<file path="config.mk">
export PLATFORM = asap7
export DESIGN_NAME = amoa_param_pipe
export DESIGN_NICKNAME = d
export VERILOG_FILES = /design/src/rtl/amoa_pkg.sv /design/src/rtl/amoa_cprs42_apx.sv /design/src/rtl/amoa_param_pipe.sv
export SDC_FILE = /design/constraint.sdc
export NUM_CORES = 1
export LEC_CHECK = 0
export ABC_AREA = 1
export BUFFER_PORTS_ARGS = -buffer_cell BUFx2_ASAP7_75t_R
export CAP_MARGIN = 20
export CORE_MARGIN = 1.2
export CORE_UTILIZATION = 63
export CORNER = BC
export DETAILED_ROUTE_END_ITERATION = 16
export PLACE_DENSITY = 0.89
export SLEW_MARGIN = 20
export SYNTH_ARGS = -nofsm -noshare
export SYNTH_HDL_FRONTEND = slang
export SYNTH_SLANG_ARGS = --single-unit
export TNS_END_PERCENT = 5
</file>
<file path="constraint.sdc">
# times in ps, capacitances in fF
create_clock -name clk -period 510 [get_ports clk]
set_input_delay 102 -clock clk [delete_from_list [all_inputs] [get_ports clk]]
set_output_delay 102 -clock clk [all_outputs]
set_load 5 [all_outputs]
</file>
<file path="src/rtl/amoa_pkg.sv">
// Shared definitions for the approximate multi-operand adder pipeline:
// width helpers and the payload carried between pipeline stages.
package amoa_pkg;

  // Widest output: W=32 operands, N=16 -> 32 + 4 + 1.
  localparam int MAX_OW = 37;

  function automatic int clog2(input int v);
    int r;
    r = 0;
    for (int i = 0; i < 31; i++) begin
      if ((32'sd1 << i) < v) begin
        r = i + 1;
      end
    end
    return r;
  endfunction

  function automatic int ow_of(input int w, input int n);
    return w + clog2(n) + 1;
  endfunction

  // Tree-to-CPA payload; err holds the per-column err bits already weighted
  // at column c+1, i.e. exactly the amount the approximate cells dropped.
  typedef struct packed {
    logic              valid;
    logic [MAX_OW-1:0] psum;
    logic [MAX_OW-1:0] pcar;
    logic [MAX_OW-1:0] err;
  } stage_t;

endpackage

</file>
<file path="src/rtl/amoa_cprs42_apx.sv">
// 4:2 compressor cell: carry-free approximate variant (EXACT=0) or the
// classic two-full-adder exact variant (EXACT=1) with a one-column cin/cout.
module amoa_cprs42_apx
  import amoa_pkg::*;
#(
  parameter bit EXACT = 1'b0
) (
  input  logic x1,
  input  logic x2,
  input  logic x3,
  input  logic x4,
  input  logic cin,
  output logic sum,
  output logic carry,
  output logic cout,
  output logic err
);

  if (EXACT) begin : g_exact
    logic s1;
    // cout depends only on x1..x3, so the chain never ripples past one column
    assign s1    = x1 ^ x2 ^ x3;
    assign cout  = (x1 & x2) | (x1 & x3) | (x2 & x3);
    assign sum   = s1 ^ x4 ^ cin;
    assign carry = (s1 & x4) | (s1 & cin) | (x4 & cin);
    assign err   = 1'b0;
  end else begin : g_apx
    logic unused_cin;
    assign unused_cin = cin;
    // four ones yield sum=0,carry=1 (value 2 instead of 4); err flags that case
    assign sum   = x1 ^ x2 ^ x3 ^ x4;
    assign carry = (x1 & x2) | (x3 & x4) | ((x1 | x2) & (x3 | x4));
    assign err   = x1 & x2 & x3 & x4;
    assign cout  = 1'b0;
  end

endmodule

</file>
<file path="src/rtl/amoa_param_pipe.sv">
// N-operand adder: 4:2 compressor tree (low APX_COLS columns approximate),
// carry-propagate adder, valid/ready pipeline of PIPE stages, err statistics.
// Define AMOA_ERR_COMP_EN to re-inject err events in the CPA (exact summ).
module amoa_param_pipe
  import amoa_pkg::*;
#(
  parameter int W        = 8,
  parameter int N        = 8,
  parameter int APX_COLS = W,
  parameter int PIPE     = 2
) (
  input  logic                     clk,
  input  logic                     rst_n,
  input  logic                     in_valid,
  output logic                     in_ready,
  input  logic [N*W-1:0]           x,
  output logic                     out_valid,
  input  logic                     out_ready,
  output logic [ow_of(W, N)-1:0]   summ,
  output logic                     err_flag,
  output logic [15:0]              err_cnt,
  input  logic                     err_clr
);

  localparam int OW = ow_of(W, N);
  localparam int L  = clog2(N) - 1;

  // Layer l holds N>>l vectors; each layer also carries the running err weight.
  for (genvar l = 0; l <= L; l++) begin : g_layer
    logic [N-1:0][OW-1:0] lv;
    logic [OW-1:0]        acc;
    if (l == 0) begin : g_leaf
      for (genvar i = 0; i < N; i++) begin : g_op
        assign lv[i] = {{(OW-W){1'b0}}, x[i*W +: W]};
      end
      assign acc = '0;
    end else begin : g_cprs
      localparam int NG = (N >> (l - 1)) / 4;
      logic [NG-1:0][OW-1:0] cw;
      logic [NG-1:0][OW-1:0] eb;
      logic [OW-1:0]         lacc;
      logic                  unused_bits;
      for (genvar g = 0; g < NG; g++) begin : g_grp
        for (genvar c = 0; c < OW; c++) begin : g_col
          logic cin;
          logic co;
          if (c == 0) begin : g_c0
            assign cin = 1'b0;
          end else begin : g_cn
            assign cin = g_col[c-1].co;
          end
          if (c == OW - 1) begin : g_top
            logic unused_co;
            assign unused_co = co;
          end
          amoa_cprs42_apx #(
            .EXACT (c >= APX_COLS)
          ) u_cell (
            .x1    (g_layer[l-1].lv[4*g][c]),
            .x2    (g_layer[l-1].lv[4*g+1][c]),
            .x3    (g_layer[l-1].lv[4*g+2][c]),
            .x4    (g_layer[l-1].lv[4*g+3][c]),
            .cin   (cin),
            .sum   (lv[2*g][c]),
            .carry (cw[g][c]),
            .cout  (co),
            .err   (eb[g][c])
          );
        end
        assign lv[2*g+1] = {cw[g][OW-2:0], 1'b0};
      end
      for (genvar j = 2 * NG; j < N; j++) begin : g_idle
        assign lv[j] = '0;
      end
      // each err event at column c lost 2^(c+1)
      always_comb begin
        lacc = '0;
        for (int g = 0; g < NG; g++) begin
          lacc = lacc + (eb[g] << 1);
        end
      end
      assign acc = g_layer[l-1].acc + lacc;
      assign unused_bits = ^{cw, lv};
    end
  end

  stage_t tree_s;
  stage_t s1;
  logic   out_adv;
  logic   unused_s1;

  // Pack the tree result into the stage payload.
  always_comb begin
    tree_s = '0;
    tree_s.valid          = in_valid;
    tree_s.psum[OW-1:0]   = g_layer[L].lv[0];
    tree_s.pcar[OW-1:0]   = g_layer[L].lv[1];
    tree_s.err[OW-1:0]    = g_layer[L].acc;
  end

  assign out_adv = !out_valid | out_ready;

  if (PIPE == 2) begin : g_tree_reg
    stage_t s1_r;
    // Tree register: loads whenever it is empty or drains into the output stage.
    always_ff @(posedge clk or negedge rst_n) begin
      if (!rst_n) begin
        s1_r <= '0;
      end else if (in_ready) begin
        s1_r <= tree_s;
      end
    end
    assign s1       = s1_r;
    assign in_ready = !s1_r.valid | out_adv;
  end else begin : g_no_tree_reg
    assign s1       = tree_s;
    assign in_ready = out_adv;
  end

  assign unused_s1 = ^s1;

  logic [OW-1:0] cpa_s;
  logic          err_any_s;

  // Final carry-propagate adder, optionally restoring the dropped weight.
  always_comb begin
    cpa_s = s1.psum[OW-1:0] + s1.pcar[OW-1:0];
`ifdef AMOA_ERR_COMP_EN
    cpa_s = cpa_s + s1.err[OW-1:0];
`else
    cpa_s = cpa_s + {OW{1'b0}};
`endif
    err_any_s = |s1.err[OW-1:0];
  end

  // Output register: holds summ/err_flag stable while stalled.
  always_ff @(posedge clk or negedge rst_n) begin
    if (!rst_n) begin
      out_valid <= 1'b0;
      summ      <= '0;
      err_flag  <= 1'b0;
    end else if (out_adv) begin
      out_valid <= s1.valid;
      if (s1.valid) begin
        summ     <= cpa_s;
        err_flag <= err_any_s;
      end
    end
  end

  // Saturating count of delivered err results; clear has priority.
  always_ff @(posedge clk or negedge rst_n) begin
    if (!rst_n) begin
      err_cnt <= 16'd0;
    end else if (err_clr) begin
      err_cnt <= 16'd0;
    end else if (out_valid && out_ready && err_flag && (err_cnt != 16'hFFFF)) begin
      err_cnt <= err_cnt + 16'd1;
    end
  end

endmodule
</file>
==> results of run 1 <==
stage by stage:
stage	hold WS [ps]	setup WS [ps]	util [%]	area, um2	std cells
after floorplan	35.8	137	-	79.5	674
after global placement	37.4	110	74.2	88.3	842
after detailed placement	38.0	102	74.2	88.3	842
after CTS	37.8	146	75.4	89.7	856
after global routing	39.2	133	75.4	89.7	856
final	37.8	146	75.4	89.7	856
cells in the final DEF (no fill, tap or decap), types with 9 or more instances in the layout:
| cell | count |
|---|---|
| AO21x1_ASAP7_75t_R | 42 |
| AND3x1_ASAP7_75t_R | 26 |
| BUFx4_ASAP7_75t_R | 9 |
| AOI21x1_ASAP7_75t_R | 10 |
| DFFASRHQNx1_ASAP7_75t_R | 57 |
| NAND2x2_ASAP7_75t_R | 25 |
| NAND2x1_ASAP7_75t_R | 61 |
| BUFx2_ASAP7_75t_R | 101 |
| AND2x2_ASAP7_75t_R | 27 |
| FAx1_ASAP7_75t_R | 10 |
| OAI21x1_ASAP7_75t_R | 19 |
| INVx1_ASAP7_75t_R | 94 |
| TIEHIx1_ASAP7_75t_R | 57 |
| NOR2x1_ASAP7_75t_R | 88 |
| XOR2x2_ASAP7_75t_R | 33 |
| XNOR2x2_ASAP7_75t_R | 10 |
| OA21x2_ASAP7_75t_R | 13 |
| NOR2x2_ASAP7_75t_R | 18 |
per-layer routing:
metal	GRT usage [%]	up-vias
M1	-	2168
M2	18.9	2754
M3	19.1	315
M4	2.95	57
M5	3.03	0
M6	0	0
M7	0	-
cell usage after synthesis (7+ instances only):
master	count
OR2x2_ASAP7_75t_R	7
AND3x1_ASAP7_75t_R	26
NOR2x1_ASAP7_75t_R	88
AO22x1_ASAP7_75t_R	8
INVx2_ASAP7_75t_R	8
AO21x1_ASAP7_75t_R	42
NAND2x2_ASAP7_75t_R	25
OAI22x1_ASAP7_75t_R	8
NOR2x2_ASAP7_75t_R	18
INVx1_ASAP7_75t_R	94
DFFASRHQNx1_ASAP7_75t_R	57
NAND2x1_ASAP7_75t_R	61
AND2x2_ASAP7_75t_R	27
BUFx2_ASAP7_75t_R	11
FAx1_ASAP7_75t_R	10
XNOR2x2_ASAP7_75t_R	10
OA21x2_ASAP7_75t_R	13
AOI21x1_ASAP7_75t_R	10
XOR2x2_ASAP7_75t_R	33
OAI21x1_ASAP7_75t_R	19
critical path, delay by kind of cell:
| kind | cells | cell delay (ps) |
|---|---|---|
| xor+xnor | 1 | 20 |
| fa+ha+maj | 4 | 102 |
| simple gates | 4 | 71 |
| compound gates | 3 | 38 |
| buf+inv | 4 | 57 |
cell type report:
| class | instances | area (um2) |
|---|---|---|
| clock buffers | 14 | 1.49 |
| well taps | 80 | 2.33 |
| tie cells | 58 | 2.54 |
| repair buffers | 99 | 7.23 |
| inverters | 103 | 4.67 |
| flip-flops and latches | 57 | 21.6 |
| fillers | 602 | 29.2 |
| multi-input cells | 445 | 49.9 |
report_power, final:
part | internal [mW] | switching, mW
combinational | 0.153 | 0.180
clock | 0.0668 | 0.0549
sequential | 0.186 | 0.0251
sequential cells by signal, summed over array words and instances (netlist names):
name,count
out_valid,1
err_flag,1
err_cnt,16
summ,11
g_tree_reg.s1_r,28
worst max-delay path by stage:
stage | endpoint | cells past startpoint
CTS | g_tree_reg.s1_r[8]$_DFFE_PN0P_ | 16
finish | g_tree_reg.s1_r[8]$_DFFE_PN0P_ | 16
global placement | g_tree_reg.s1_r[8]$_DFFE_PN0P_ | 16
global route | g_tree_reg.s1_r[8]$_DFFE_PN0P_ | 16
detailed placement | g_tree_reg.s1_r[8]$_DFFE_PN0P_ | 16
floorplan | g_tree_reg.s1_r[8]$_DFFE_PN0P_ | 15
logic make-up after synthesis:
group	share of synthesized area, %
xor+xnor	9.86
other cells	0.114
flops	28.0
simple gates	35.4
buf+inv	7.10
fa+ha+maj	2.82
compound gates	16.7
==> results.txt, run 1 <==
* Outcome: completed
* Largest net degree at the start of global routing: 58
- The worst setup path is captured at a register.
- For flop-to-flop paths, the worst setup slack is slightly above 200 ps.
- The number of antenna diodes in the final layout is 0.
* Number of post-CTS setup repair buffers: 0
* Layout overhead on the synthesized area: 16.5%
- After clock tree synthesis, the clock-pin slew on the worst setup and hold paths is roughly 14 ps.
* Skew-Pair Late Insertion Delay: 45 ps
- Dividing the detail-routed wire length by the instance count gives between 1 and 1.5 um.
- Along the worst hold path, the cell count comes to 1.
* Peak ir drop on the vdd network: between 0.004 and 0.005 V
* Arrival time of the worst setup path: about 390 ps
- Counting flops with an async set or reset pin after synthesis yields a share of 100%.
* Power density over the cells: roughly 7400 nW/um2
* Cell at the root of the clock tree: BUFx4_ASAP7_75t_R
- STA classifies the critical path startpoint as an input pin.
- Post-Route Skew: 2.38 ps
- Placed wire-length estimate: roughly 1.1 mm
- Count of nets left with antenna violations after detail routing: 0
- Setup total negative slack: 0 ps
* Total grt overflow: 0
- In this run the worst setup path begins at x[48].
- The share of synthesized area in the top cell type comes to between 20% and 30%.
- For this run, the total global-route usage over all layers was measured as 9.03%.
* Die span in x: approximately 13 um
- Syn_area_per_cell: around 0.12 um2
- At the pin with the least slew margin, the transition time is just under 200 ps.
- Register-to-Register Path Depth: 13
- The final-report hold violation count came to 0.
* Count of final setup violators: 0
- Routed M3 length: 646 um
- RR Startpoint: g_tree_reg.s1_r[75]$_DFFE_PN0P_
- The core region is roughly 120 um2.
- The startpoint identified for the worst hold timing path is g_tree_reg.s1_r[5]$_DFFE_PN0P_.
- For this run, the number of Yosys warnings is 1.
- Series of cell instances along the critical path: BUFx2, NAND2x1, NOR2x1, NAND2x1, INVx1, FAx1, NOR2x1, FAx1, INVx1, FAx1, INVx1, FAx1, OAI21x1, AOI21x1, XOR2x1, OAI21x1
* Library cell with the largest summed area after synthesis: DFFASRHQNx1_ASAP7_75t_R
- In this design, the stage delay of the slowest critical-path cell is roughly 46 ps.
* Vias post-DR: about 5300
- Vertical die dimension: roughly 13 um
* Total count of max-transition violations in the final report: 0
* Maximum capacitance violations: 0
* Top routing layer in use: M5
- # IOs: 100
* M2 routed wirelength after detailed routing: ~420 um
* Proportion of layout cells with a drive suffix above 1: between 30% and 40%
- Count of state elements after synthesis: 57
- Relative slew slack: approximately two fifths
- Setup repair after global routing left no endpoint under its margin.
- Most area-consuming cells after synthesis: DFFASRHQNx1_ASAP7_75t_R (28%), NOR2x1_ASAP7_75t_R (10%), NAND2x1_ASAP7_75t_R (6.9%), XOR2x2_ASAP7_75t_R (6.9%), INVx1_ASAP7_75t_R (5.3%)
* Sequential share of the synthesized area: roughly 28%
- Hold/Removal Path Class: reg2reg
- Among all flip-flop cells after synthesis, the most frequent one is DFFASRHQNx1_ASAP7_75t_R.
- The congestion estimate from routability-driven global placement came to around 0.56.
* Endpoint of the worst register-to-register path: summ[8]$_DFFE_PN0P_
- Sum of internal, switching and leakage power: between 0.6 and 0.7 mW
* Wire length of the first global-routing pass: approximately 2.2 mm
* Maximum root-to-sink buffer count: 2
- Via count normalized by instance count: roughly 6.2
* DRC: 0
* Post-synthesis instance total: between 600 and 700
- At the worst endpoint, the required time is around 540 ps.
- TritonCTS built the clock tree.
* Initial Util: 64.8%
- CTS built an H-tree with a depth of 3.
- The number of global-route vias before repair was around 5500.
- For this run, the top clock speed supported by timing is between 2 and 3 GHz.
- # resized after CTS: 0
* Lkg Pwr: about 51 nW
- Total number of clock tree sinks: 57
- At the end of the flow, the number of nets in the layout was about 850.
- In this run the worst path has a maximum fanout of 3.
- The routed design has 1.26 mm of wire.
- CP max-delay cell: FAx1_ASAP7_75t_R
- Capture endpoint of the worst hold path: g_tree_reg.s1_r[5]$_DFFE_PN0P_
- Share of the clock period used by the worst path: between 70 and 80%
* Setup CP Type: in2reg
- 1st-iter DRT viols: 91
- For this run, the detailed router's first-pass iteration total came to 4.
- Final Critical Period: 364 ps
- Most numerous cell on the critical path: FAx1_ASAP7_75t_R
* PortBufs: 98
- The number of clock buffers added by TritonCTS is 9.
- The floorplan has 40 rows.
- Routed length on M4: roughly 150 um
- Hold buffer count at CTS: 0
- Die footprint: approximately 180 um2
- Mapped Area: 77.0 um2
* Synth unique cells: 42
(Power assumes the default switching activity.)
==> run 2: changes to the inputs <==
Settings changed: CORE_UTILIZATION 63 to 58, PLACE_DENSITY 0.89 to 0.83.
Clock period 510 ps to 380 ps, I/O delays scaled along.
==> run 2 against run 1 <==
Wire length down 1.9%. Flip-flop and latch count unchanged. Setup slack worse by 94 ps. Final cell count up 0.93%. Clock skew up 0.42 ps. Critical path type unchanged. Highest routed layer unchanged.
==> results.txt, run 2 (same netlist as run 1, synthesis figures left out) <==
* Switching portion of total power: 38.5%
- # resized after CTS: 0
* Post-route cell area: 90.5 um2
* Worst endpoint required time: around 410 ps
* Register share of total power: between 30% and 40%
- The final-report hold violation count is 0.
* M2 Resource Use GR: between 15 and 20%
- For this run, the share of the core covered by cells in the final layout is between 60% and 70%.
* Initial Util: around three fifths
- Count of final setup violators: 0
- At the pin with the least slew margin, the transition time is a little under 200 ps.
* Hold buffer count at CTS: 0
- The final layout contains routed wiring with a total length of approximately 1.2 mm.
- Skew-Pair Late Insertion Delay: between 40 and 50 ps
- By startpoint and endpoint, the worst setup path is classified as in2reg.
- Setup repair after global routing left no endpoint under its margin.
* Most used cells in the layout excluding fill and tap cells: BUFx2_ASAP7_75t_R (98), INVx1_ASAP7_75t_R (94), NOR2x1_ASAP7_75t_R (88)
* Proportion of layout cells with a drive suffix above 1: about a third
- At the placement stage, the worst setup path has a slack of 6.81 ps.
* Antenna diode count: 0
- For this design the static power due to leakage is 51.6 nW.
- Number of global-route vias before repair: 5422
- Largest fanout on the critical path: 3
- Power density over the cells: about 10000 nW/um2
- The die is around 14 um wide.
* DRC: 0
* Post-Route Skew: roughly 2.8 ps
- The region available for standard cell placement spans between 100 and 150 um2.
* Fmax: 3.05 GHz
- Critical path startpoint: x[48]
- Total grt overflow: 0
* Nets@finish: 854
- Detailed-router iteration count before antenna repair: 4
- Int Pwr: approximately 0.57 mW
* Outcome: completed
* Final Critical Period: approximately 330 ps
* Total count of max-transition violations in the final report: 0
- Standard-cell row count: 42
- Maximum root-to-sink buffer count: 2
- Of the total power, combinational logic draws 47.8%.
* Layout overhead on the synthesized area: 17.5%
* Final Wtd Congestion: slightly below 0.6
* Wire length of the first global-routing pass: approximately 2.2 mm
- Setup total negative slack on the finished layout was measured at 0 ps.
- Across the run, the number of max-cap violations was 0.
- Non-filler instance count after layout: between 800 and 900
- Count of nets left with antenna violations after detail routing: 0
* Largest register by flop count: g_tree_reg.s1_r
* Total number of clock tree sinks: 57
- Once placement finished, the instance area stood at between 80 and 90 um2.
- CP max-delay cell: FAx1_ASAP7_75t_R
- Dividing the detail-routed via count by the number of cells gives approximately 6.1.
* # IOs: 100
* Clock tree from TritonCTS: done
- Once the clock tree was built, the setup fixing pass inserted 0 buffers.
- Most common cell after layout, fill and taps aside: BUFx2_ASAP7_75t_R
- The cell that appears most often on the critical path is FAx1_ASAP7_75t_R.
* Number of placed instances, taps included: between 800 and 900
- Relative slew slack: about two fifths
- STA puts the critical path data arrival time at 358 ps.
- In this run, the number of DRC markers left after iteration 0 of detailed routing was approximately 80.
- The worst hold path begins at g_tree_reg.s1_r[5]$_DFFE_PN0P_.
- Global routing usage on M4: under 10%
- Sum of internal, switching and leakage power: roughly 0.93 mW
* Placed wire-length estimate: between 1 and 1.5 mm
* Power spent charging and discharging nets: between 0.3 and 0.4 mW
- STA classifies the critical path startpoint as an input pin.
* M3 routing resource usage after global routing: a little under a fifth
* Clock share of power: 21.9%
- Dividing the detail-routed wire length by the instance count gives roughly 1.4 um.
- Worst Setup End Kind: register
* Worst setup slack for register-to-register paths: ~75 ps
- Final hold analysis gives a worst-case slack of roughly 38 ps.
- PortBufs: between 90 and 100
* Series of cell instances along the critical path: BUFx2, NAND2x1, NOR2x1, NAND2x1, INVx1, FAx1, NOR2x1, FAx1, INVx1, FAx1, INVx1, FAx1, OAI21x1, AOI21x1, XOR2x1, OAI21x1
- Cell at the root of the clock tree: BUFx4_ASAP7_75t_R
* GR Util All Layers: around 8.4%
- The H-tree was split into 3 levels.
* Max FFs per register: 28
- Vertical die dimension: roughly 14 um
* Largest net degree at the start of global routing: 58
- Clock-pin slew on the worst setup and hold paths: about 15 ps
- IR analysis of the VDD net gives a maximum drop of 0.00343 V.
- TritonCTS created 9 clock buffers.
* Die footprint: 194 um2
- M3 is the most crowded layer.
* RR Startpoint: g_tree_reg.s1_r[75]$_DFFE_PN0P_
- Biggest regs: g_tree_reg.s1_r x28, err_cnt x16, summ x11
- The final critical path takes up 86.3% of the cycle.
* Worst path setup slack after routing: around 52 ps
- CP peak stage delay: 45 ps
- The detailed router placed about 5300 vias in this run.
- The tightest min-delay check is of the reg2reg type.
-- run 2: cell count changes in the layout (fill, tap and decap cells not counted) --
cell / before / now
BUFx2_ASAP7_75t_R: 101 / 98
INVx4_ASAP7_75t_R: 1 / 2
BUFx12_ASAP7_75t_R: 0 / 2
INVx3_ASAP7_75t_R: 0 / 2
BUFx3_ASAP7_75t_R: 1 / 3
-- run 2: routing by layer --
metal	wire (um)	vias to the layer above	part of all wire, %
M5	54	0	4.4
M6	0	0	0
M3	649	300	52
M2	424	2735	34
M1	-	2174	-
M4	112	56	9.0
M7	0	-	0
-- run 2: path summary, 6_finish.rpt --
| path | cells after the start | to |
|---|---|---|
| setup / recovery | 16 | g_tree_reg.s1_r[8]$_DFFE_PN0P_ |
| setup reg to reg | 13 | summ[8]$_DFFE_PN0P_ |
| max in group asynchronous | 1 | g_tree_reg.s1_r[6]$_DFFE_PN0P_ |
| hold reg to reg | 1 | g_tree_reg.s1_r[5]$_DFFE_PN0P_ |
| hold / removal | 1 | g_tree_reg.s1_r[5]$_DFFE_PN0P_ |
| min in group asynchronous | 1 | err_cnt[5]$_DFFE_PN0P_ |
-- run 2: critical path, delay by kind of cell --
kind	cells	cell delay (ps)
compound gates	3	37
xor+xnor	1	20
buf+inv	4	57
fa+ha+maj	4	101
simple gates	4	64
-- run 2: layout make-up --
cell class / count / area, um2
timing repair buffer: 101 / 7.41
multi-input combinational: 445 / 49.9
clock buffer: 13 / 1.74
sequential: 57 / 21.6
tie: 58 / 2.54
tap: 84 / 2.45
fill: 706 / 39.3
clock inverter: 3 / 0.233
inverter: 103 / 4.67
-- run 2: power groups by stage --
stage               Combinational (mW)  Clock, mW  Sequential [mW]
finish                           0.446      0.204            0.282
global route                     0.469      0.212            0.285
detailed placement               0.449          0            0.288
global placement                 0.443          0            0.286
CTS                              0.450      0.205            0.283
floorplan                        0.370          0            0.283
==> run 3: changes to the inputs <==
==> constraint.sdc (replaced) <==
# times in ps, capacitances in fF
create_clock -name clk -period 380 [get_ports clk]
set_input_delay 95 -clock clk [delete_from_list [all_inputs] [get_ports clk]]
set_output_delay 95 -clock clk [all_outputs]
set_load 5 [all_outputs]
==> run 3 against run 2 <==
Clock-buffer cell count increased by 2. Wire length grew 2.0%. Critical endpoint unchanged. Sequential power hardly changed. Worst hold slack gained 0.69 ps. Maximum frequency shrank 4.3%. Total power decreased by 0.13%.
==> results.txt, run 3 (same netlist as run 1, synthesis figures left out) <==
- DRC: 0
- Timing would allow up to 2.92 GHz.
- # resized after CTS: 0
- Wire segments on M3 add up to between 600 and 700 um in the final route.
* Count of nets left with antenna violations after detail routing: 0
- The first TritonRoute pass finished after 3 iterations.
- Excluding fillers, the count of instances in the completed layout stands at a little under 900.
- Post-route cell area: between 90 and 100 um2
- Share of the clock period used by the worst path: between 90 and 100%
- Total count of max-transition violations in the final report: 0
* PortBufs: 98
* Final Critical Period: between 300 and 400 ps
- Relative slew slack: 41.4%
- The number of hold buffers added after CTS was 0.
- Setup violations remaining at the end of the flow were counted as 0.
* Standard-cell row count: 42
- Slew of the pin with the lowest slew margin: 187 ps
- Maximum root-to-sink buffer count: 2
- After detailed placement, the total cell area comes to 89.2 um2.
- After detailed routing, the average wire length per cell comes to around 1.5 um.
* Largest fanout on the critical path: 3
- Post-Route Skew: ~2.8 ps
* Die footprint: about 190 um2
- In this run the post-CTS setup repair buffer count came out at 0.
- The clock tree synthesis step divided the H-tree into 3 levels.
- Proportion of layout cells with a drive suffix above 1: 34.9%
- Clock tree from TritonCTS: done
- Number of placed instances, taps included: between 800 and 900
* Clock-pin slew on the worst setup and hold paths: approximately 15 ps
- The floorplan step set the die height to approximately 14 um.
- Wire length of the first global-routing pass: between 2 and 2.5 mm
- Number of global-route vias before repair: 5343
- Max FFs per register: 28
* Final Wtd Congestion: between 0.5 and 0.6
- Peak ir drop on the vdd network: about 0.0031 V
* Power density over the cells: between 10000 and 15000 nW/um2
* Lkg Pwr: ~52 nW
* Cell at the root of the clock tree: BUFx4_ASAP7_75t_R
- Largest net degree at the start of global routing: 58
- In this run the worst hold path is classified as reg2reg.
- GR Util All Layers: 8.33%
- Nets@finish: roughly 860
- Wire length after detailed routing: between 1 and 1.5 mm
* M2 routed wirelength after detailed routing: approximately 450 um
* Total count of hold-check failures in the final report: 0
- Routed length on M4: ~110 um
- g_tree_reg.s1_r holds more flip-flops than any other register.
- Total grt overflow: 0
* Maximum capacitance violations: 0
* Most common cell after layout, fill and taps aside: BUFx2_ASAP7_75t_R
* TritonCTS Buffers: 9
* Worst Setup End Kind: register
* Initial Util: about three fifths
* Placed wire-length estimate: approximately 1.1 mm
- Skew-Pair Late Insertion Delay: between 40 and 50 ps
- The largest registers in the layout are g_tree_reg.s1_r x28, err_cnt x16, summ x11.
- Vias post-DR: roughly 5300
- Setup repair after global routing left no endpoint under its margin.
- Worst endpoint required time: a little over 400 ps
- Die span in x: 13.9 um
* Outcome: completed
- Via count normalized by instance count: between 6 and 7
- The worst setup path is launched from an input pin.
* Layout overhead on the synthesized area: 18.2%
* Total number of clock tree sinks: 57
* Most used cells in the layout excluding fill and tap cells: BUFx2_ASAP7_75t_R (99), INVx1_ASAP7_75t_R (94), NOR2x1_ASAP7_75t_R (88)
- After the first detailed-routing iteration, the DRC count stood at 110.
* Setup CP Type: in2reg
- Core Region: 130 um2
* # IOs: 100
* Arrival time of the worst setup path: around 370 ps
* Antenna diode count: 0
[run 3: cell count changes in the layout (fill, tap and decap cells not counted), sizes merged]
cell  change
BUF       +9
INV       -2
[run 3: final timing paths]
kind / from / end / slack (ps) / cells past startpoint
min reg2reg: g_tree_reg.s1_r[4]$_DFFE_PN0P_ / g_tree_reg.s1_r[4]$_DFFE_PN0P_ / 38 / 1
min in group asynchronous: rst_n / err_cnt[5]$_DFFE_PN0P_ / 82 / 1
max reg2reg: g_tree_reg.s1_r[75]$_DFFE_PN0P_ / summ[8]$_DFFE_PN0P_ / 75 / 13
min: g_tree_reg.s1_r[4]$_DFFE_PN0P_ / g_tree_reg.s1_r[4]$_DFFE_PN0P_ / 38 / 1
max in group asynchronous: rst_n / err_cnt[0]$_DFFE_PN0P_ / 259 / 1
max: x[48] / g_tree_reg.s1_r[8]$_DFFE_PN0P_ / 37 / 16
[run 3: power by group]
group / internal (mW) / switching, mW / total, mW / leakage (nW)
clock: 0.119 / 0.0800 / 0.199 / 1.54
sequential: 0.249 / 0.0336 / 0.283 / 6.40
combinational: 0.207 / 0.242 / 0.449 / 44.2
[run 3: worst max-delay path: stages]
cell and delay (ps):
BUFx2_ASAP7_75t_R 13, NAND2x1_ASAP7_75t_R 15, NOR2x1_ASAP7_75t_R 15, NAND2x1_ASAP7_75t_R 12, INVx1_ASAP7_75t_R 13, FAx1_ASAP7_75t_R 45, NOR2x1_ASAP7_75t_R 20, FAx1_ASAP7_75t_R 16
INVx1_ASAP7_75t_R 14, FAx1_ASAP7_75t_R 15, INVx1_ASAP7_75t_R 16, FAx1_ASAP7_75t_R 26, OAI21x1_ASAP7_75t_R 17, AOI21x1_ASAP7_75t_R 11, XOR2x1_ASAP7_75t_R 19, OAI21x1_ASAP7_75t_R 9
[run 3: area by class of cell]
class                           instances  area, um2
Inverter                              103       4.67
Clock buffer                           15       1.87
Clock inverter                          1     0.0729
Timing Repair Buffer                  108       8.02
Fill cell                             702       38.7
Multi-Input combinational cell        445       49.9
Tie cell                               58       2.54
Tap cell                               84       2.45
Sequential cell                        57       21.6
[run 3: per-layer routing]
metal	GRT usage (%)	vias to the layer above	share of wire, %
M1	-	2187	-
M2	17.9	2811	35
M3	17.6	285	51
M4	1.72	60	8.4
M5	3.42	0	5.1
M6	0	0	0
M7	0	-	0
[run 3: metrics by stage]
stage	TNS [ps]	total power, mW	worst slack (ps)	hold slack (ps)	utilization, %
2_1_floorplan	0	0.653	13.6	35.8	-
3_3_place_gp	-2.52	0.731	-2.22	37.4	68.7
3_5_place_dp	-25.3	0.738	-9.57	37.7	68.7
4_1_cts	0	0.936	36.0	38.1	70.2
5_1_grt	0	0.965	28.0	39.2	70.2
6_report	0	0.932	37.2	38.4	70.2
